Note: the PDK is modified. The flow below ran on IHP SG13G2 with a modified .lib file, in which the cells' delays, pin capacitances and power were randomly rescaled. The results are therefore not those of the original IHP SG13G2. The other PDK files (.lef, .gds, wire RC) are unchanged.

===== src/rtl/sipo_pkg.sv =====
// Shared helpers for the SIPO packer: pack order, beat-to-slot mapping and keep-mask update.
package sipo_pkg;

    typedef enum logic {
        LSB_FIRST = 1'b0,
        MSB_FIRST = 1'b1
    } pack_order_e;

    // Upper bound on MAX_NUM supported by the keep-mask helper.
    localparam int unsigned MAX_SLOTS = 32;

    function automatic int unsigned slot_idx(
        input int unsigned cnt,
        input int unsigned max_num,
        input pack_order_e order
    );
        return (order == MSB_FIRST) ? (max_num - 1 - cnt) : cnt;
    endfunction

    function automatic logic [MAX_SLOTS-1:0] keep_set(
        input logic [MAX_SLOTS-1:0] keep,
        input int unsigned          slot
    );
        return keep | (MAX_SLOTS'(1) << slot);
    endfunction

endpackage


===== src/rtl/sipo_packer_if.sv =====
// Narrow-in / wide-out stream bundle for the SIPO packer; slave is the packer side.
interface sipo_packer_if #(
    parameter int WIDTH   = 8,
    parameter int MAX_NUM = 4
);
    logic [WIDTH-1:0]         s_data;
    logic                     s_valid;
    logic                     s_last;
    logic                     s_ready;
    logic [WIDTH*MAX_NUM-1:0] m_data;
    logic [MAX_NUM-1:0]       m_keep;
    logic                     m_last;
    logic                     m_valid;
    logic                     m_ready;

    modport slave (
        input  s_data, s_valid, s_last, m_ready,
        output s_ready, m_data, m_keep, m_last, m_valid
    );

    modport master (
        output s_data, s_valid, s_last, m_ready,
        input  s_ready, m_data, m_keep, m_last, m_valid
    );
endinterface


===== src/rtl/sipo_out_slice.sv =====
// Output holding register: captures a payload on load and keeps it until the consumer takes it.
module sipo_out_slice #(
    parameter int PAYLOAD_W = 8
) (
    input  logic                 clk,
    input  logic                 rst,
    input  logic                 i_load,
    input  logic                 i_ready,
    input  logic [PAYLOAD_W-1:0] i_data,
    output logic                 o_valid,
    output logic [PAYLOAD_W-1:0] o_data
);
    logic                 r_valid;
    logic [PAYLOAD_W-1:0] r_data;

    // Load wins over consume so a word accepted on the same edge as a new one is replaced.
    always_ff @(posedge clk) begin
        if (rst) begin
            r_valid <= 1'b0;
            r_data  <= '0;
        end else if (i_load) begin
            r_valid <= 1'b1;
            r_data  <= i_data;
        end else if (i_ready) begin
            r_valid <= 1'b0;
        end
    end

    assign o_valid = r_valid;
    assign o_data  = r_data;
endmodule


===== src/rtl/sipo_packer.sv =====
// Serial-to-parallel packer: gathers up to MAX_NUM beats into one word, closing early on s_last.
module sipo_packer #(
    parameter int WIDTH     = 8,
    parameter int MAX_NUM   = 4,
    parameter bit MSB_FIRST = 1'b0
) (
    input  logic         clk,
    input  logic         rst,
    sipo_packer_if.slave bus
);
    import sipo_pkg::*;

    localparam int PW = WIDTH * MAX_NUM;
    localparam int CW = $clog2(MAX_NUM);
    localparam logic [CW-1:0] LAST_CNT = CW'(MAX_NUM - 1);
    localparam pack_order_e ORDER = pack_order_e'(MSB_FIRST);

    logic [PW-1:0]        r_acc;
    logic [MAX_NUM-1:0]   r_keep;
    logic [CW-1:0]        r_cnt;
    logic [CW-1:0]        w_slot;
    logic [PW-1:0]        w_accNext;
    logic [MAX_NUM-1:0]   w_keepNext;
    logic                 w_sReady;
    logic                 w_beat;
    logic                 w_complete;
    logic                 w_outValid;
    logic [PW+MAX_NUM:0]  w_outWord;

    // Ready ignores cnt so any accepted beat may safely be the one that completes a word.
    assign w_sReady   = !rst && (!w_outValid || bus.m_ready);
    assign w_beat     = bus.s_valid && w_sReady;
    assign w_complete = w_beat && (bus.s_last || (r_cnt == LAST_CNT));
    assign w_slot     = CW'(slot_idx(32'(r_cnt), 32'(MAX_NUM), ORDER));

    always_comb begin
        w_accNext = r_acc;
        w_accNext[int'(w_slot) * WIDTH +: WIDTH] = bus.s_data;
        w_keepNext = MAX_NUM'(keep_set(MAX_SLOTS'(r_keep), 32'(w_slot)));
    end

    always_ff @(posedge clk) begin
        if (rst || w_complete) begin
            r_acc  <= '0;
            r_keep <= '0;
            r_cnt  <= '0;
        end else if (w_beat) begin
            r_acc  <= w_accNext;
            r_keep <= w_keepNext;
            r_cnt  <= r_cnt + CW'(1);
        end
    end

    sipo_out_slice #(
        .PAYLOAD_W(PW + MAX_NUM + 1)
    ) u_out (
        .clk     (clk),
        .rst     (rst),
        .i_load  (w_complete),
        .i_ready (bus.m_ready),
        .i_data  ({bus.s_last, w_keepNext, w_accNext}),
        .o_valid (w_outValid),
        .o_data  (w_outWord)
    );

    assign bus.s_ready = w_sReady;
    assign bus.m_valid = w_outValid;
    assign bus.m_data  = w_outWord[PW-1:0];
    assign bus.m_keep  = w_outWord[PW +: MAX_NUM];
    assign bus.m_last  = w_outWord[PW + MAX_NUM];
endmodule


===== src/flat_wrapper.sv =====
// flat-port wrapper written by rule: the top's interface ports become plain ports
module sipo_packer_flat import sipo_pkg::*;
#(
    parameter int WIDTH     = 8,
    parameter int MAX_NUM   = 4,
    parameter bit MSB_FIRST = 1'b0
)
  (clk, rst, bus_s_data, bus_s_valid, bus_s_last, bus_m_ready, bus_s_ready, bus_m_data, bus_m_keep, bus_m_last, bus_m_valid);
  sipo_packer_if #(.WIDTH(WIDTH), .MAX_NUM(MAX_NUM)) bus_i ();
  input  logic clk;
  input  logic rst;
  input wire logic [$bits(bus_i.s_data)-1:0] bus_s_data;
  input wire logic [$bits(bus_i.s_valid)-1:0] bus_s_valid;
  input wire logic [$bits(bus_i.s_last)-1:0] bus_s_last;
  input wire logic [$bits(bus_i.m_ready)-1:0] bus_m_ready;
  output wire logic [$bits(bus_i.s_ready)-1:0] bus_s_ready;
  output wire logic [$bits(bus_i.m_data)-1:0] bus_m_data;
  output wire logic [$bits(bus_i.m_keep)-1:0] bus_m_keep;
  output wire logic [$bits(bus_i.m_last)-1:0] bus_m_last;
  output wire logic [$bits(bus_i.m_valid)-1:0] bus_m_valid;
  assign bus_i.s_data = bus_s_data;
  assign bus_i.s_valid = bus_s_valid;
  assign bus_i.s_last = bus_s_last;
  assign bus_i.m_ready = bus_m_ready;
  assign bus_s_ready = bus_i.s_ready;
  assign bus_m_data = bus_i.m_data;
  assign bus_m_keep = bus_i.m_keep;
  assign bus_m_last = bus_i.m_last;
  assign bus_m_valid = bus_i.m_valid;
  sipo_packer #(.WIDTH(WIDTH), .MAX_NUM(MAX_NUM), .MSB_FIRST(MSB_FIRST)) u_core (.clk(clk), .rst(rst), .bus(bus_i));
endmodule

===== config.mk =====
export PLATFORM = ihp-sg13g2
export DESIGN_NAME = sipo_packer_flat
export DESIGN_NICKNAME = d
export VERILOG_FILES = /design/src/rtl/sipo_pkg.sv /design/src/rtl/sipo_packer_if.sv /design/src/rtl/sipo_out_slice.sv /design/src/rtl/sipo_packer.sv /design/src/flat_wrapper.sv
export SDC_FILE = /design/constraint.sdc
export NUM_CORES = 1
export LEC_CHECK = 0
export BUFFER_PORTS_ARGS = -buffer_cell sg13g2_buf_2
export CAP_MARGIN = 5
export CORE_MARGIN = 20
export CORE_UTILIZATION = 51
export DETAILED_ROUTE_END_ITERATION = 12
export LIB_FILES = /design/modified/sg13g2_stdcell_typ_1p20V_25C.lib
export PLACE_DENSITY = 0.76
export SYNTH_ARGS = -nofsm -noshare
export SYNTH_HDL_FRONTEND = slang
export SYNTH_SLANG_ARGS = --single-unit

===== constraint.sdc =====
create_clock -name clk -period 3.2 [get_ports clk]
set_clock_uncertainty 0.1 [all_clocks]
set_input_delay 0.64 -clock clk [delete_from_list [all_inputs] [get_ports clk]]
set_output_delay 0.64 -clock clk [all_outputs]
set_load 0.02 [all_outputs]

===== ihp-sg13g2_excerpts/config.mk =====
# Some lines of ihp-sg13g2/config.mk
# The design's config.mk overrides what is set with ?=.
export DONT_USE_CELLS += \
sg13g2_lgcp_1 \
sg13g2_sighold \
sg13g2_slgcp_1 \
sg13g2_dfrbp_2
export MIN_ROUTING_LAYER    ?= Metal2
export MAX_ROUTING_LAYER    ?= Metal5

===== ihp-sg13g2_excerpts/tech.lef =====
# Some lines of ihp-sg13g2/lef/sg13g2_tech.lef
LAYER Metal2
  TYPE ROUTING ;
  DIRECTION VERTICAL ;
  PITCH 0.48 ;
  WIDTH 0.20 ;
END Metal2
LAYER Metal3
  TYPE ROUTING ;
  DIRECTION HORIZONTAL ;
  PITCH 0.42 ;
  WIDTH 0.20 ;
END Metal3
LAYER Metal4
  TYPE ROUTING ;
  DIRECTION VERTICAL ;
  PITCH 0.48 ;
  WIDTH 0.20 ;
END Metal4
LAYER Metal5
  TYPE ROUTING ;
  DIRECTION HORIZONTAL ;
  PITCH 0.42 ;
  WIDTH 0.20 ;
END Metal5
# Some lines of ihp-sg13g2/lef/sg13g2_stdcell.lef
SITE CoreSite
  CLASS CORE ;
  SIZE 0.48 BY 3.78 ;
END CoreSite

===== ihp-sg13g2_excerpts/setRC.tcl =====
# Some lines of ihp-sg13g2/setRC.tcl
# kohm/um and pF/um, for estimates until the routed wires are extracted.
set_layer_rc -layer Metal2 -resistance 2.53519E-03 -capacitance 1.69121E-04
set_layer_rc -layer Metal3 -resistance 1.54329E-03 -capacitance 1.82832E-04
set_layer_rc -layer Metal4 -resistance 6.31424E-04 -capacitance 1.66454E-04
set_layer_rc -layer Metal5 -resistance 6.84051E-04 -capacitance 8.57431E-05
set_wire_rc -signal -resistance 2.07259E-03 -capacitance 1.73072E-04
set_wire_rc -clock -resistance 2.48603E-03 -capacitance 1.44812E-04

===== ihp-sg13g2_excerpts/modified/cells.lib =====
/* modified .lib: these are not the original PDK's values */
/* Excerpt of the modified library that the flow read. Cells: for some kinds of gate, the type with
   the most instances after synthesis of run 1. It also covers part of the worst setup path after
   layout of run 1. Delay tables are given for some arcs of that path, cut to the rows and columns
   near its slews and loads. Of an arc's conditions, only those that set its delay on the path are
   kept. Further tables are examples, with their first few index points only. Other cells,
   attributes and tables are omitted. */
/* /design/modified/sg13g2_stdcell_typ_1p20V_25C.lib (modified) */
library (sg13g2_stdcell_typ_1p20V_25C) {
  delay_model : table_lookup;
  capacitive_load_unit (1,pf);
  leakage_power_unit : "1pW";
  time_unit : "1ns";
  voltage_unit : "1V";
  nom_voltage : 1.2;
  power_lut_template (POWER_7x7ds1) {
    variable_1 : input_transition_time;
    variable_2 : total_output_net_capacitance;
  }
  lu_table_template (TIMING_DELAY_7x7ds1) {
    variable_1 : input_net_transition;
    variable_2 : total_output_net_capacitance;
  }
  power_lut_template (passive_POWER_7x1ds1) {
    variable_1 : input_transition_time;
  }
  cell (sg13g2_a21o_1) {
    area : 12.7008;
    pin (X) {
      direction : "output";
      function : "((A1*A2)+B1)";
      max_capacitance : 0.3;
      timing () {
        related_pin : "A2";
        timing_sense : positive_unate;
        timing_type : combinational;
        when : "!B1";
        cell_fall (TIMING_DELAY_7x7ds1) {
          index_1 ("0.0186, 0.0966, 0.174");
          index_2 ("0.001, 0.0234");
          values ( \
            "0.127702, 0.209592", \
            "0.167391, 0.250116", \
            "0.195012, 0.279485" \
          );
        }
      }
    }
    pin (A1) {
      direction : "input";
      capacitance : 0.00396767;
      rise_capacitance : 0.00395657;
      fall_capacitance : 0.00397878;
    }
    pin (A2) {
      direction : "input";
      capacitance : 0.00409872;
      rise_capacitance : 0.00416303;
      fall_capacitance : 0.00403439;
    }
    pin (B1) {
      direction : "input";
      capacitance : 0.00384218;
      rise_capacitance : 0.0039361;
      fall_capacitance : 0.00374827;
    }
  }
  cell (sg13g2_a22oi_1) {
    area : 10.8486;
    cell_leakage_power : 165.249;
    pin (Y) {
      direction : "output";
      function : "!((A1*A2)+(B1*B2))";
      max_capacitance : 0.3;
    }
    pin (A1) {
      direction : "input";
      capacitance : 0.00453127;
      rise_capacitance : 0.00449763;
      fall_capacitance : 0.00456491;
    }
    pin (A2) {
      direction : "input";
      capacitance : 0.00451971;
      rise_capacitance : 0.00459471;
      fall_capacitance : 0.00444472;
    }
    pin (B1) {
      direction : "input";
      capacitance : 0.00443529;
      rise_capacitance : 0.00463557;
      fall_capacitance : 0.00423502;
    }
    pin (B2) {
      direction : "input";
      capacitance : 0.00440247;
      rise_capacitance : 0.00449503;
      fall_capacitance : 0.00430992;
    }
  }
  cell (sg13g2_and2_1) {
    area : 9.072;
    cell_leakage_power : 123.849;
    pin (X) {
      direction : "output";
      function : "(A*B)";
      max_capacitance : 0.3;
      timing () {
        related_pin : "A";
        timing_sense : positive_unate;
        timing_type : combinational;
        cell_rise (TIMING_DELAY_7x7ds1) {
          index_1 ("0.0186, 0.0966");
          index_2 ("0.001, 0.0234");
          values ( \
            "0.0676235, 0.137784", \
            "0.100457, 0.17161" \
          );
        }
      }
    }
    pin (A) {
      direction : "input";
      capacitance : 0.00284767;
      rise_capacitance : 0.00284969;
      fall_capacitance : 0.00284563;
    }
    pin (B) {
      direction : "input";
      capacitance : 0.00284045;
      rise_capacitance : 0.00290024;
      fall_capacitance : 0.00278067;
    }
  }
  cell (sg13g2_buf_1) {
    area : 7.2576;
    cell_leakage_power : 113.627;
    pin (X) {
      direction : "output";
      function : "A";
      max_capacitance : 0.3;
      timing () {
        related_pin : "A";
        timing_sense : positive_unate;
        timing_type : combinational;
        cell_rise (TIMING_DELAY_7x7ds1) {
          index_1 ("0.0186, 0.0966, 0.174, 0.3294");
          index_2 ("0.001, 0.0234, 0.039, 0.0648");
          values ( \
            "0.0705753, 0.163747, 0.225625, 0.327763", \
            "0.117824, 0.211904, 0.273882, 0.37586", \
            "0.147379, 0.242506, 0.304367, 0.406516", \
            "0.188729, 0.28784, 0.349584, 0.451272" \
          );
        }
      }
    }
    pin (A) {
      direction : "input";
      capacitance : 0.00294241;
      rise_capacitance : 0.00298055;
      fall_capacitance : 0.00290427;
    }
  }
  cell (sg13g2_dfrbpq_1) {
    area : 48.9888;
    cell_leakage_power : 316.52;
    pin (Q) {
      direction : "output";
      function : "IQ";
      max_capacitance : 0.3;
      timing () {
        related_pin : "CLK";
        timing_sense : non_unate;
        timing_type : rising_edge;
        cell_fall (TIMING_DELAY_7x7ds1) {
          index_1 ("0.0186, 0.0966");
          index_2 ("0.0234, 0.039, 0.0648");
          values ( \
            "0.273945, 0.319288, 0.394125", \
            "0.323377, 0.3689, 0.443698" \
          );
        }
      }
    }
    pin (CLK) {
      direction : "input";
      capacitance : 0.00310204;
      rise_capacitance : 0.00332567;
      fall_capacitance : 0.00284114;
      internal_power () {
        rise_power (passive_POWER_7x1ds1) {
          index_1 ("0.0186, 0.0966");
          values ( \
            "0.0118201, 0.0114067" \
          );
        }
      }
    }
    pin (D) {
      direction : "input";
      capacitance : 0.00158997;
      rise_capacitance : 0.00157867;
      fall_capacitance : 0.00160129;
    }
    pin (RESET_B) {
      direction : "input";
      capacitance : 0.00569706;
      rise_capacitance : 0.00570818;
      fall_capacitance : 0.00568779;
    }
    ff (IQ,IQN) {
      clear : "RESET_B'";
      clocked_on : "CLK";
      next_state : "D";
    }
  }
  cell (sg13g2_inv_1) {
    area : 5.4432;
    cell_leakage_power : 74.3438;
    pin (Y) {
      direction : "output";
      function : "!(A)";
      max_capacitance : 0.3;
      timing () {
        related_pin : "A";
        timing_sense : negative_unate;
        timing_type : combinational;
        cell_rise (TIMING_DELAY_7x7ds1) {
          index_1 ("0.0186, 0.0966");
          index_2 ("0.001, 0.0234");
          values ( \
            "0.0273511, 0.112913", \
            "0.0529784, 0.169414" \
          );
        }
      }
    }
    pin (A) {
      direction : "input";
      capacitance : 0.00398576;
      rise_capacitance : 0.00405769;
      fall_capacitance : 0.00391384;
    }
  }
  cell (sg13g2_mux2_1) {
    area : 18.144;
    cell_leakage_power : 216.778;
    pin (X) {
      direction : "output";
      function : "(!S*A0)+(S*A1)";
      max_capacitance : 0.3;
      timing () {
        related_pin : "A0";
        timing_sense : positive_unate;
        timing_type : combinational;
        cell_rise (TIMING_DELAY_7x7ds1) {
          index_1 ("0.0186, 0.0966, 0.174");
          index_2 ("0.001, 0.0234");
          values ( \
            "0.130641, 0.247419", \
            "0.189366, 0.306694", \
            "0.229328, 0.348133" \
          );
        }
      }
      internal_power () {
        related_pin : "S";
        rise_power (POWER_7x7ds1) {
          index_1 ("0.0186, 0.0966, 0.174");
          index_2 ("0.001, 0.0234");
          values ( \
            "0.00862293, 0.0089845", \
            "0.00853616, 0.00887939", \
            "0.00850652, 0.00878249" \
          );
        }
      }
    }
    pin (A0) {
      direction : "input";
      capacitance : 0.00308641;
      rise_capacitance : 0.00313354;
      fall_capacitance : 0.00303927;
    }
    pin (A1) {
      direction : "input";
      capacitance : 0.00320192;
      rise_capacitance : 0.00324886;
      fall_capacitance : 0.00315498;
    }
    pin (S) {
      direction : "input";
      capacitance : 0.00560584;
      rise_capacitance : 0.00565721;
      fall_capacitance : 0.00555447;
    }
  }
  cell (sg13g2_nand2_1) {
    area : 7.2576;
    cell_leakage_power : 58.4968;
    pin (Y) {
      direction : "output";
      function : "!(A*B)";
      max_capacitance : 0.3;
    }
    pin (A) {
      direction : "input";
      capacitance : 0.00337654;
      rise_capacitance : 0.00342534;
      fall_capacitance : 0.00332774;
    }
    pin (B) {
      direction : "input";
      capacitance : 0.0034844;
      rise_capacitance : 0.00362236;
      fall_capacitance : 0.00334643;
    }
  }
  cell (sg13g2_nand3_1) {
    area : 9.072;
    pin (Y) {
      direction : "output";
      function : "!(A*B*C)";
      max_capacitance : 0.3;
      timing () {
        related_pin : "C";
        timing_sense : negative_unate;
        timing_type : combinational;
        cell_rise (TIMING_DELAY_7x7ds1) {
          index_1 ("0.0966, 0.174, 0.3294");
          index_2 ("0.001, 0.0234");
          values ( \
            "0.112392, 0.254057", \
            "0.144289, 0.31886", \
            "0.186834, 0.421503" \
          );
        }
      }
    }
    pin (A) {
      direction : "input";
      capacitance : 0.00336933;
      rise_capacitance : 0.00341142;
      fall_capacitance : 0.00332725;
    }
    pin (B) {
      direction : "input";
      capacitance : 0.0035211;
      rise_capacitance : 0.00364444;
      fall_capacitance : 0.00339776;
    }
    pin (C) {
      direction : "input";
      capacitance : 0.00348563;
      rise_capacitance : 0.00362729;
      fall_capacitance : 0.00334397;
    }
  }
  cell (sg13g2_nor2_1) {
    area : 7.2576;
    cell_leakage_power : 66.3388;
    pin (Y) {
      direction : "output";
      function : "!(A+B)";
      max_capacitance : 0.3;
      timing () {
        related_pin : "A";
        timing_sense : negative_unate;
        timing_type : combinational;
        cell_fall (TIMING_DELAY_7x7ds1) {
          index_1 ("0.0966, 0.174, 0.3294");
          index_2 ("0.001, 0.0234");
          values ( \
            "0.0653246, 0.156524", \
            "0.0844714, 0.201479", \
            "0.110097, 0.269303" \
          );
        }
      }
      internal_power () {
        related_pin : "B";
        rise_power (POWER_7x7ds1) {
          index_1 ("0.0186, 0.0966, 0.174");
          index_2 ("0.001, 0.0234");
          values ( \
            "0.00218997, 0.00259958", \
            "0.00210819, 0.00235125", \
            "0.00225926, 0.00232957" \
          );
        }
      }
    }
    pin (A) {
      direction : "input";
      capacitance : 0.00337515;
      rise_capacitance : 0.00334352;
      fall_capacitance : 0.00340679;
    }
    pin (B) {
      direction : "input";
      capacitance : 0.00324016;
      rise_capacitance : 0.00332197;
      fall_capacitance : 0.00315833;
    }
  }
  cell (sg13g2_nor3_1) {
    area : 9.072;
    pin (Y) {
      direction : "output";
      function : "!(A+B+C)";
      max_capacitance : 0.3;
      timing () {
        related_pin : "C";
        timing_sense : negative_unate;
        timing_type : combinational;
        cell_rise (TIMING_DELAY_7x7ds1) {
          index_1 ("0.0186, 0.0966, 0.174");
          index_2 ("0.001, 0.0234");
          values ( \
            "0.0698119, 0.324997", \
            "0.101509, 0.362356", \
            "0.122425, 0.400872" \
          );
        }
      }
    }
    pin (A) {
      direction : "input";
      capacitance : 0.00334219;
      rise_capacitance : 0.00329684;
      fall_capacitance : 0.00338752;
    }
    pin (B) {
      direction : "input";
      capacitance : 0.00335471;
      rise_capacitance : 0.00334404;
      fall_capacitance : 0.00336539;
    }
    pin (C) {
      direction : "input";
      capacitance : 0.00321762;
      rise_capacitance : 0.00330356;
      fall_capacitance : 0.00313169;
    }
  }
  cell (sg13g2_o21ai_1) {
    area : 9.072;
    cell_leakage_power : 103.845;
    pin (Y) {
      direction : "output";
      function : "!((A1+A2)*B1)";
      max_capacitance : 0.3;
      timing () {
        related_pin : "A1";
        timing_sense : negative_unate;
        timing_type : combinational;
        cell_rise (TIMING_DELAY_7x7ds1) {
          index_1 ("0.0186, 0.0966, 0.174");
          index_2 ("0.001, 0.0234");
          values ( \
            "0.0681783, 0.2281", \
            "0.0972553, 0.261153", \
            "0.116162, 0.28944" \
          );
        }
      }
    }
    pin (A1) {
      direction : "input";
      capacitance : 0.00465274;
      rise_capacitance : 0.00478057;
      fall_capacitance : 0.00452491;
    }
    pin (A2) {
      direction : "input";
      capacitance : 0.00461003;
      rise_capacitance : 0.00486801;
      fall_capacitance : 0.00435205;
    }
    pin (B1) {
      direction : "input";
      capacitance : 0.00442929;
      rise_capacitance : 0.00455348;
      fall_capacitance : 0.0043051;
    }
  }
  cell (sg13g2_tiehi) {
    area : 7.2576;
    cell_leakage_power : 66.1954;
    pin (L_HI) {
      direction : "output";
      function : "1";
    }
  }
}

The following results are with the modified .lib, not the original.
# Word-level counts from Yosys, hierarchy flattened
# Cells that the tools add are included.
[classes]
add_sub_neg = 2
eq_ne = 1
n_shift = 3
muxes = 3
bitwise = 1
reduce_logical = 9
[ops]
columns = ["cell", "n"]
rows = [
  ["negation 5 -> 33 bit", 1],
  ["variable shift 8 x 33 -> 32 bit, first input constant", 1],
  ["indexed part select 8 x 33 -> 32 bit", 1],
  ["bitwise mux 32 bit", 1],
  ["bitwise OR 4 bit", 1],
  ["left shift 1 x 2 -> 4 bit, first input constant", 1],
  ["logical AND 1 bit", 3],
  ["logical OR 1 bit", 3],
  ["adder 2 x 1 -> 2 bit, second input constant", 1],
  ["equality test 2 bit, second input constant", 1],
  ["zero test 1 bit", 2],
  ["two-way mux 1 bit", 2],
  ["nonzero test 2 bit", 1],
]
[word_totals]
regBits = 76
inputBits = 13
out_inout_bits = 39
wordCells = 24

# Depth between registers and ports, before layout
# Gate-level depths: netlist of run 1.
[depth]
depth_word = 6
mapped_depth = 6
mapped_depth_nobuf = 4

# By module
# A second synthesis of run 1 with hierarchy kept.
[unflattened]
hier_cells = 386
area_unflattened_um2 = 6678.8
[by_module_without_submodules]
columns = ["mod", "n_inst", "cells_each", "area_each_um2", "seq_area_each_um2"]
rows = [
  ["sipo_packer", 1, 221, 3581.6, 1861.6],
  ["sipo_out_slice", 1, 165, 3097.2, 1861.6],
]

# Worst setup path after synthesis of run 1
# OpenSTA, ideal clock, no wires.
[synth_timing]
kind = "input to output"
from = "input port rst"
to = "output port bus_s_ready"
arrival_time_ns = 1.324
t_required_ns = 2.460
setup_slack_ns = 1.136
path_stages = 3
path_buffers = 2
path_cell_list = "buf_1 buf_1 nor2_1"
[synth_between]
elab_chain_len = 2
[synth_lines]
columns = ["element", "line_no", "text"]
rows = [
  ["start, declared", "flat_wrapper.sv:11", "input logic rst;"],
  ["zero test 1 bit", "sipo_packer.sv:31", "assign w_sReady = !rst && (!w_outValid || bus.m_ready);"],
  ["logical AND 1 bit", "sipo_packer.sv:31", ""],
  ["end, declared", "flat_wrapper.sv:16", "output wire logic [$bits(bus_i.s_ready)-1:0] bus_s_ready;"],
]
# No other way between the ends.

# Worst setup path in the final report of run 1
[layout_timing]
from = "register u_core.r_cnt[0]"
to = "register u_core.u_out.r_data[27], in the netlist u_core.u_out.o_data[27]"
[layout_between]
elab_chain_len = 3
elab_cells_between_ends = 7
classes_between = "1 x add/sub; 1 x eq/ne; 2 x shift; 1 x mux; 2 x reduce/logical"
[layout_lines]
columns = ["element", "line_no", "text"]
rows = [
  ["start, declared", "sipo_packer.sv:20", "logic [CW-1:0] r_cnt;"],
  ["start signal, assigned", "sipo_packer.sv:50", "r_cnt <= r_cnt + CW'(1);"],
  ["negation 5 -> 33 bit / equality test 2 bit (equally long branches)", "sipo_packer.sv:38, sipo_packer.sv:33", ""],
  ["indexed part select 8 x 33 -> 32 bit (tied with other cells)", "sipo_packer.sv:38", "w_accNext[int'(w_slot) * WIDTH +: WIDTH] = bus.s_data;"],
  ["bitwise mux 32 bit / logical AND 1 bit (equally long branches)", "sipo_packer.sv:38, sipo_packer.sv:33", ""],
  ["end signal, assigned", "sipo_out_slice.sv:23", "r_data <= i_data;"],
  ["end, declared", "sipo_out_slice.sv:14", "logic [PAYLOAD_W-1:0] r_data;"],
]
# Parallel ways exist; a longest one is shown, timed or not.
# A chain may end at the register's enable or synchronous reset.

# Cells and area after synthesis of run 1, for the excerpt's cell types
[synth_cell_usage]
columns = ["lib_cell", "n", "area_um2"]
rows = [
  ["nor2_1", 96, 696.7],
  ["dfrbpq_1", 76, 3723.1],
  ["nor3_1", 40, 362.9],
  ["mux2_1", 32, 580.6],
  ["a22oi_1", 24, 260.4],
  ["buf_1", 9, 65.3],
  ["and2_1", 8, 72.6],
  ["nand2_1", 5, 36.3],
  ["o21ai_1", 2, 18.1],
  ["a21o_1", 1, 12.7],
  ["nand3_1", 1, 9.1],
  ["tiehi", 1, 7.3],
  ["inv_1", 1, 5.4],
  ["other types (12)", 37, 433.6],
  ["all cells", 333, 6284.2],
]

# Worst setup path after layout of run 1, arc by arc
# Extracted parasitics: loads include the wires, and delays are computed at the effective capacitance, not at the whole load.
[layout_path_start]
kind = "register to register"
launch_clock_arrival_ns = 0.5596
[layout_arcs]
columns = ["lib_cell", "arc", "edges", "input_wire_delay_ns", "in_slew_ns", "load_cap_pF", "cell_delay_ns", "out_arrival_ns"]
rows = [
  ["dfrbpq_1", "CLK -> Q", "rise -> fall", 0.0000, 0.0557, 0.0340, 0.3279, 0.8875],
  ["a21o_1", "A2 -> X", "fall -> fall", 0.0005, 0.1434, 0.0202, 0.2558, 1.1439],
  ["nand3_1", "C -> Y", "fall -> rise", 0.0004, 0.1014, 0.0087, 0.1638, 1.3080],
  ["buf_1", "A -> X", "rise -> rise", 0.0001, 0.1488, 0.0405, 0.2999, 1.6080],
  ["buf_1", "A -> X", "rise -> rise", 0.0012, 0.2422, 0.0160, 0.2305, 1.8397],
  ["buf_1", "A -> X", "rise -> rise", 0.0001, 0.1092, 0.0425, 0.2925, 2.1323],
  ["nor2_1", "A -> Y", "rise -> fall", 0.0005, 0.2531, 0.0087, 0.1449, 2.2777],
  ["nor3_1", "C -> Y", "fall -> rise", 0.0001, 0.0975, 0.0078, 0.1813, 2.4590],
]
[layout_path_end]
arrival_time_ns = 2.4591
t_required_ns = 3.4498
setup_slack_ns = 0.9907

The following results are with the modified .lib, not the original.
==> results of run 1 <==
per-layer routing:
layer	routed length [um]	part of all wire	up-vias	track usage
Metal2	6121	0.54	1160	0.1772
Metal3	4867	0.43	43	0.1110
Metal1	-	-	1428	-
Metal4	291	0.026	0	0
Metal5	0	0	-	0
state kept, by name, summed over array words and instances (netlist names):
name and cells:
u_core.u_out.o_valid 1, u_core.u_out.o_data 37, u_core.r_keep 4, u_core.r_cnt 2, u_core.r_acc 32
worst reg2reg max path: cells and delay by family, from the launching register on:
family,cells,stage delay [ns]
compound gates,1,0.26
buf+inv,3,0.82
simple gates,3,0.49
flops,1,0.33
cell usage after synthesis, drive strengths merged (2+ instances only):
cell and instances:
a22oi 24, dfrbpq 76, mux2 32, and2 8
buf 25, nand2b 2, o21ai 2, nor3 41
nor2b 7, nor2 97, nand2 5, a21oi 7
area by class of cell:
class,instances,share of cell area
Sequential cell,76,0.4849
Inverter,1,0.0007089
Multi-Input combinational cell,230,0.2954
Timing Repair Buffer,84,0.09145
Clock buffer,21,0.05577
Tie cell,76,0.07183
metrics by stage:
step	worst slack (ns)	power [mW]	hold WS [ns]	util	instance area, um2
after floorplan	1.136	1.524	0.2233	-	6829
after global placement	0.7709	1.566	0.2364	0.6205	7250
after detailed placement	0.6122	1.570	0.2394	0.6205	7250
after CTS	1.039	2.311	0.2614	0.6571	7679
after global routing	0.8346	2.367	0.2706	0.6571	7679
final	0.9907	2.298	0.2592	0.6571	7679
kinds of logic (layout without fill, tap and decap cells):
group                  Yosys count  count (layout)  synth area share
AND/OR/NAND/NOR                164             164            0.2119
multiplexers                    32              32           0.09239
flip-flops                      76              76            0.5925
buffers and inverters           26             106           0.04562
other                            1              76          0.001155
AO/OA/AOI/OAI                   34              34           0.05645
power groups by stage:
| stage | logic, mW | clock network, mW | registers (mW) |
|---|---|---|---|
| floorplan | 0.0786 | 0 | 1.45 |
| global placement | 0.132 | 0 | 1.43 |
| detailed placement | 0.135 | 0 | 1.43 |
| CTS | 0.135 | 0.765 | 1.41 |
| global route | 0.149 | 0.807 | 1.41 |
| finish | 0.135 | 0.752 | 1.41 |
path summary, 6_finish.rpt:
| kind | cells after the start | to | start | slack [ns] |
|---|---|---|---|---|
| worst max-delay path | 7 | u_core.u_out.o_data[27] | u_core.r_cnt[0] | 0.99 |
| worst min-delay path | 1 | u_core.r_acc[31] | u_core.r_acc[31] | 0.26 |
| worst min register to register | 1 | u_core.r_acc[31] | u_core.r_acc[31] | 0.26 |
| worst max register to register | 7 | u_core.u_out.o_data[27] | u_core.r_cnt[0] | 0.99 |
==> reports/summary.txt, run 1 <==
Worst-Skew Late Latency - 0.56 ns
Dpl hpwl - 8.832 mm
CTS tree - done
Worst setup path class - flip-flop to flip-flop
HP Class - flip-flop to flip-flop
Drt wl/cell - 23.11 um
Relative max-transition margin - 0.7925
Die span in x - 151.0 um
CTS clock-pin slew for the worst setup and hold paths - 0.06 ns
CP Max Fanout - 8
Required @ worst endpoint - 3.45 ns
GRT overflow - 0
Fillers - 572
Max cap viols - 0
Number of routed nets with antenna violations - 0
Status - finished, violations left
Clock Root Buffer - buf_4
Register area - 3723 um2
Placed insts - 467
Yosys reg bits - 76
Flop pwr share - 0.614
CP arrival - 2.46 ns
Synth-to-layout area growth - 22.17%
Ranking of synthesized cells by area - dfrbpq_1 (59%), nor2_1 (11%), mux2_1 (9.2%)
Post-Syn Instances - 333
Sequential share of the synthesized area - 0.5925
Number of tapcells - 0
Clk buf depth - 2
Top cell type's share of synthesized area - 0.5925
CP Launch Type - flip-flop
Site row count - 28
H-Tree Depth - 4
Mapped Area - 6285 um2
Failing checks - fanout limit
Critical Path Max Stage Delay - 0.33 ns
Fin. Hold Viols - 0
Final worst-path cycle share - 0.6904
Slowest cell on the critical path - dfrbpq_1
# Post-CTS Setup Buffers - 0
Total global-route track usage - 0.07015
Synth warn - 1
Num ports - 52
Setup-failing EPs final - 0
Crit. End Element - flip-flop
Clock power share - 0.327
Final Non-Filler Cells - 488
Final GP Congestion - 0.4948
Sequence of cells on the critical path - a21o_1 > nand3_1 > buf_1 > buf_1 > buf_1 > nor2_1 > nor3_1
Drt first pass iters - 4
Setup TNS - 0 ns
Full die area - 22800 um2
DR vias/cell - 5.391
First-pass GRT wire length - 17.46 mm
Ys flop type - dfrbpq_1
P_int - 1.928 mW
Drt initial violations - 159
Mean Syn Cell Area - 18.87 um2
RSZ-0062 raised after global routing - false
Sw frac - 0.1609
Core region area - 11680 um2
CP most frequent cell - buf_1
Max IR drop VDD - 3.370 mV
CTS Sinks - 76
Post-synth cell types - 25
Buf/Inv on CP - 3
Vias in the first global route - 2747
Multi-input gate area - 2268 um2
Pin count of the biggest net entering global routing - 17
Most common cell after layout, fill and taps aside - nor2_1
Initial Util - 0.5379
DRC Markers - 0
Measured slew at the worst slew-check pin - 0.5203 ns
Layout Nets - 499
Leakage - 302.0 nW
Combinational share of power - 0.059
CTS buffer count - 17
N_diodes - 0
IO buf count - 51
Share of layout cells above drive strength 1 - 0.1537
Fmax - 452.6 MHz
Switching pwr - 0.3697 mW
Routed wire length - 11.28 mm
Power Density - 299.3 nW/um2
Die height - 151.0 um
Post-CTS Hold Fix Bufs - 0
Initial antenna violation count - 0
Max-fanout violation count - 1
Crit path time final - 2.209 ns
Cts repair resizes - 0
Vias after detailed routing - 2631
Commonest cells after routing, fill and taps aside - nor2_1 (96), dfrbpq_1 (76), tiehi (76)
Slew Limit Fails - 0
CP top delay family - buffers and inverters
Area leader, netlist - dfrbpq_1
No activity file was read; power rests on OpenSTA's default activity.
==> inputs of run 2 (changes only) <==
--- a/config.mk
+++ b/config.mk
@@ -11,7 +11,7 @@
 export CORE_UTILIZATION = 51
 export DETAILED_ROUTE_END_ITERATION = 12
 export LIB_FILES = /design/modified/sg13g2_stdcell_typ_1p20V_25C.lib
-export PLACE_DENSITY = 0.76
+export PLACE_DENSITY = 0.79
 export SYNTH_ARGS = -nofsm -noshare
 export SYNTH_HDL_FRONTEND = slang
 export SYNTH_SLANG_ARGS = --single-unit
==> constraint.sdc (replaced) <==
create_clock -name clk -period 1.9 [get_ports clk]
set_clock_uncertainty 0.1 [all_clocks]
set_input_delay 0.38 -clock clk [delete_from_list [all_inputs] [get_ports clk]]
set_output_delay 0.38 -clock clk [all_outputs]
set_load 0.02 [all_outputs]
The following results are with the modified .lib, not the original.
==> run 2 against run 1 <==
Net effect:
- the flow still finishes with violations (fanout limit)
- sequential cell count stayed put
- worst hold slack worse by 0.082 ns
- routed wire length is 1.9% higher
- register-to-register slack worse by 0.83 ns
- via count is 3.6% higher
- critical endpoint is now bus_s_ready
- largest cell class unchanged
- largest power group unchanged
==> reports/summary.txt, run 2 (synthesis results as in run 1) <==
Initial Util - 0.5379 (unchanged)
CP Launch Type - flip-flop
Slew Limit Fails - 0 (unchanged)
Max-fanout violation count - 1 (unchanged)
Routed Metal2 length - 6.137 mm (+0.26%)
P_int - 3.263 mW (+69%)
Required @ worst endpoint - 1.42 ns (-2.03 ns)
Leakage - 290.3 nW (-3.9%)
Most common cell after layout, fill and taps aside - nor2_1
Die height - 151.0 um (unchanged)
Final worst-path cycle share - 0.9465
Core region area - 11680 um2 (unchanged)
Layout Nets - 510 (+2.2%)
Clk buf depth - 2 (unchanged)
Combinational share of power - 0.064 (+0.005)
Crit. End Element - output port
Num ports - 52 (unchanged)
CTS clock-pin slew for the worst setup and hold paths - 0.06 ns (about the same)
Commonest cells after routing, fill and taps aside - nor2_1 (96), tiehi (76), dfrbpq_1 (74)
Largest register FFs - 37 (unchanged)
Power Density - 493.0 nW/um2 (+65%)
Setup-failing EPs final - 0 (unchanged)
Switching pwr - 0.6381 mW (+73%)
Failing checks - fanout limit
Share of layout cells above drive strength 1 - 0.1984 (+0.04471)
Wire length on Metal3 - 5.217 mm (+7.2%)
Dpl hpwl - 8.812 mm (-0.22%)
Flop pwr share - 0.609 (-0.005)
Number of tapcells - 0 (unchanged)
Drt initial violations - 183 (+15%)
Status - finished, violations left
Setup TNS - 0 ns (unchanged)
Multi-input gate area - 2272 um2 (+0.16%)
Fillers - 570 (-0.35%)
HP Class - input port to flip-flop
DR vias/cell - 5.463 (+1.3%)
Full die area - 22800 um2 (unchanged)
Sw frac - 0.1635 (+0.002684)
Number of routed nets with antenna violations - 0 (unchanged)
Clock power share - 0.327 (about the same)
Worst setup path class - flip-flop to output port
CTS buffer count - 17 (unchanged)
Pin count of the biggest net entering global routing - 17 (unchanged)
Clock Root Buffer - buf_4
Synth-to-layout area growth - 25.92%
Max IR drop VDD - 9.966 mV (+200%)
H-Tree Depth - 4 (unchanged)
RSZ-0062 raised after global routing - true
Max cap viols - 0 (unchanged)
Relative max-transition margin - 0.8694 (+0.07686)
Site row count - 28 (unchanged)
Layout Utilization - 0.6773 (+0.02019)
DRC Markers - 0 (unchanged)
Register area - 3727 um2 (about the same)
IO buf count - 51 (unchanged)
Vias after detailed routing - 2726 (+3.6%)
Fin. Hold Viols - 0 (unchanged)
GRT overflow - 0 (unchanged)
Worst-Skew Late Latency - 0.56 ns (about the same)
Routed wire length - 11.49 mm (+1.9%)
Fmax - 556.0 MHz
Drt first pass iters - 4 (unchanged)
Drt wl/cell - 23.03 um (-0.35%)
Die span in x - 151.0 um (unchanged)
CP arrival - 1.32 ns (-1.14 ns)
CTS tree - done
Vias in the first global route - 2893 (+5.3%)
Crit path time final - 1.798 ns
Initial antenna violation count - 0 (unchanged)
CP Max Fanout - 3 (-5)
CTS Sinks - 76 (unchanged)
Final GP Congestion - 0.4968 (+0.40%)
N_diodes - 0 (unchanged)
Total global-route track usage - 0.07154 (+0.001390)
Measured slew at the worst slew-check pin - 0.3276 ns (-0.1927 ns)
Top routing layer used - Metal4
Metal4 wire length - 140 um (-52%)
First-pass GRT wire length - 18.14 mm (+3.9%)
-- run 2: path summary, 6_finish.rpt --
check,startpoint,end,slack [ns],depth (start not counted)
max,u_core.u_out.o_valid,bus_s_ready,0.10,3
min,rst,u_core.r_acc[16],0.18,3
min reg2reg,u_core.r_acc[27],u_core.r_acc[27],0.26,1
max reg2reg,u_core.u_out.o_valid,u_core.r_acc[20],0.16,6
-- run 2: cell type report --
class / count / area share
inverter: 1 / 0.0006878
timing repair buffer: 95 / 0.1176
multi-input combinational: 230 / 0.2870
tie: 76 / 0.06969
clock buffer: 21 / 0.05410
sequential: 76 / 0.4709
-- run 2: power by group through the flow --
stage / clock network (mW) / logic, mW / registers (mW)
floorplan: 0 / 0.132 / 2.43
global placement: 0 / 0.241 / 2.42
detailed placement: 0 / 0.245 / 2.42
CTS: 1.30 / 0.247 / 2.38
global route: 1.37 / 0.272 / 2.38
finish: 1.28 / 0.249 / 2.38
-- run 2: layer usage --
| metal | global-route usage | vias up |
|---|---|---|
| Metal1 | - | 1448 |
| Metal2 | 0.1745 | 1242 |
| Metal3 | 0.1179 | 36 |
| Metal4 | 0 | 0 |
| Metal5 | 0 | - |
-- run 2: per-stage QoR --
step           std cells  cell area [um2]  setup slack (ns)  hold WS, ns  power (mW)
6_report             499             7914            0.1016       0.1776       3.902
5_1_grt              499             7914        -0.0006213       0.1521       4.015
4_1_cts              497             7894           0.08611       0.1573       3.920
3_5_place_dp         476             7463          -0.02185       0.2378       2.662
3_3_place_gp         476             7463          0.008960       0.2338       2.656
2_1_floorplan        408             6829            0.2979       0.2233       2.567
-- run 2: worst max-delay path: stages, from the launching register on --
cell and delay [ns]:
dfrbpq_1 0.27, nor2b_2 0.24, nor2_1 0.09, buf_2 0.16
-- run 2: what timing repair did --
| item | 4_1_cts | 5_1_grt |
|---|---|---|
| setup endpoints to repair | 1 | 7 |
| setup buffers | 0 | 2 |
| gates resized for setup | 1 | 3 |
| pin swaps | 0 | 1 |
| hold buffers | 0 | 0 |
==> inputs of run 3 (changes only) <==
--- a/config.mk
+++ b/config.mk
@@ -6,9 +6,9 @@
 export NUM_CORES = 1
 export LEC_CHECK = 0
 export BUFFER_PORTS_ARGS = -buffer_cell sg13g2_buf_2
-export CAP_MARGIN = 5
 export CORE_MARGIN = 20
 export CORE_UTILIZATION = 51
+export CTS_BUF_LIST = sg13g2_buf_8
 export DETAILED_ROUTE_END_ITERATION = 12
 export LIB_FILES = /design/modified/sg13g2_stdcell_typ_1p20V_25C.lib
 export PLACE_DENSITY = 0.79
The following results are with the modified .lib, not the original.
==> run 3 against run 2 <==
Net effect:
- the flow still finishes with violations (fanout limit)
- design area is essentially flat
- routed wire length is 0.10% higher
- cell count up 0.20%
- global-route usage about the same
- critical path type is now flip-flop to flip-flop
- largest cell class unchanged
- sequential power barely moved
- via count down 0.51%
- worst hold slack gained 0.074 ns
==> reports/summary.txt, run 3 (synthesis results as in run 1) <==
Status - finished, violations left
Failing checks - fanout limit
Layout Utilization - 0.6769 (about the same)
Routed wire length - 11.51 mm (+0.10%)
CTS Sinks - 76 (unchanged)
Fin. Hold Viols - 0 (unchanged)
CTS tree - done
Multi-input gate area - 2268 um2 (-0.16%)
Pre-CTS setup slack - -0.02185 ns (unchanged)
Setup TNS - 0 ns (unchanged)
CTS buffer count - 17 (unchanged)
Slew Limit Fails - 0 (unchanged)
DR vias/cell - 5.424 (-0.71%)
Sequence of cells on the critical path - a21o_1 > buf_1 > nor3_2 > buf_1 > a22oi_1 > nor2_1
Worst-Skew Late Latency - 0.37 ns (-0.19 ns)
Vias in the first global route - 2889 (-0.14%)
Initial antenna violation count - 0 (unchanged)
Number of tapcells - 0 (unchanged)
Required @ worst endpoint - 2.00 ns (+0.58 ns)
Buf/Inv on CP - 2 (+1)
CP Max Fanout - 6 (+3)
H-Tree Depth - 4 (unchanged)
R2r worst-path depth - 6 (unchanged)
CP most frequent cell - buf_1
Power Density - 489.2 nW/um2 (-0.78%)
CP top delay family - buffers and inverters
Hold path depth - 1 (-2)
Clk buf depth - 2 (unchanged)
Fillers - 571 (+0.18%)
Number of routed nets with antenna violations - 0 (unchanged)
Commonest cells after routing, fill and taps aside - nor2_1 (96), dfrbpq_1 (76), tiehi (76)
Clock Root Buffer - buf_8
DRC Markers - 0 (unchanged)
Die span in x - 151.0 um (unchanged)
Leakage - 290.7 nW (+0.11%)
GRT overflow - 0 (unchanged)
Final worst-path cycle share - 0.9400 (-0.006576)
Drt wl/cell - 23.01 um (about the same)
First-pass GRT wire length - 18.12 mm (-0.12%)
CP arrival - 1.88 ns (+0.56 ns)
Slowest cell on the critical path - buf_1
Max cap viols - 0 (unchanged)
Register area - 3723 um2 (about the same)
Full die area - 22800 um2 (unchanged)
Pin count of the biggest net entering global routing - 17 (unchanged)
Critical Path Max Stage Delay - 0.33 ns (+0.06 ns)
CTS clock-pin slew for the worst setup and hold paths - 0.05 ns (about the same)
Die height - 151.0 um (unchanged)
Final GP Congestion - 0.4968 (unchanged)
Crit path time final - 1.786 ns (-0.01250 ns)
N_diodes - 0 (unchanged)
Total global-route track usage - 0.07145 (-0.00008965)
Final worst setup slack - 0.1141 ns (+0.01250 ns)
Max IR drop VDD - 19.60 mV (+97%)
Synth-to-layout area growth - 25.84% (about the same)
Fmax - 559.9 MHz (+0.70%)
HP Class - flip-flop to flip-flop
Drt initial violations - 168 (-8.2%)
Measured slew at the worst slew-check pin - 0.3058 ns (-0.02173 ns)
Largest register FFs - 37 (unchanged)
Num ports - 52 (unchanged)
Most common cell after layout, fill and taps aside - nor2_1
Drt first pass iters - 4 (unchanged)
Setup-failing EPs final - 0 (unchanged)
IO buf count - 51 (unchanged)
CP Launch Type - flip-flop
Share of layout cells above drive strength 1 - 0.1840 (-0.01440)
Worst setup path class - flip-flop to flip-flop
Crit. End Element - flip-flop
Layout Nets - 511 (+0.20%)
Initial Util - 0.5379 (unchanged)
Max-fanout violation count - 1 (unchanged)
Vias after detailed routing - 2712 (-0.51%)
Dpl hpwl - 8.812 mm (unchanged)
Site row count - 28 (unchanged)
Relative max-transition margin - 0.8780 (+0.008665)
Core region area - 11680 um2 (unchanged)
Stages on worst setup path - 6 (+3)
[run 3: cell types whose count changed in the layout (fill, tap and decap cells not counted), sizes merged]
cell  change
inv       +4
buf       -3
[run 3: through the flow]
| stage | hold WS, ns | instance area (um2) | power, mW | cells |
|---|---|---|---|---|
| finish | 0.2513 | 7909 | 3.869 | 500 |
| global route | 0.2693 | 7909 | 3.980 | 500 |
| CTS | 0.2559 | 7885 | 3.887 | 497 |
| detailed placement | 0.2378 | 7463 | 2.662 | 476 |
| global placement | 0.2338 | 7463 | 2.656 | 476 |
| floorplan | 0.2233 | 6829 | 2.567 | 408 |
[run 3: per-layer routing]
layer | share of wire | wire (um) | global-route usage | up-vias
Metal1 | - | - | - | 1449
Metal2 | 0.53 | 6104 | 0.1743 | 1228
Metal4 | 0.014 | 156 | 0 | 2
Metal5 | 0 | 0 | 0 | -
Metal3 | 0.46 | 5245 | 0.1178 | 33
[run 3: final cells by class]
class / instances / share of cell area
clock inverters: 4 / 0.002753
repair buffers: 96 / 0.1186
tie cells: 76 / 0.06974
inverters: 1 / 0.0006882
clock buffers: 17 / 0.05070
flip-flops and latches: 76 / 0.4708
multi-input cells: 230 / 0.2868
[run 3: power breakdown]
part	switching (mW)	total [mW]	internal [mW]
logic	0.152	0.249	0.0970
registers	0.0164	2.38	2.37
clock network	0.469	1.24	0.767
total	0.638	3.87	3.23
[run 3: path summary, 6_finish.rpt]
path                                       start                to  slack, ns
worst max-delay path             u_core.r_cnt[1]  u_core.r_acc[14]       0.11
worst min-delay path            u_core.r_acc[29]  u_core.r_acc[29]       0.25
worst max register to register   u_core.r_cnt[1]  u_core.r_acc[14]       0.11
worst min register to register  u_core.r_acc[29]  u_core.r_acc[29]       0.25
[run 3: timing repair]
action	in CTS	in global routing
setup buffers	0	3
gates resized for setup	0	1
hold buffers	0	0
setup endpoints to repair	0	6
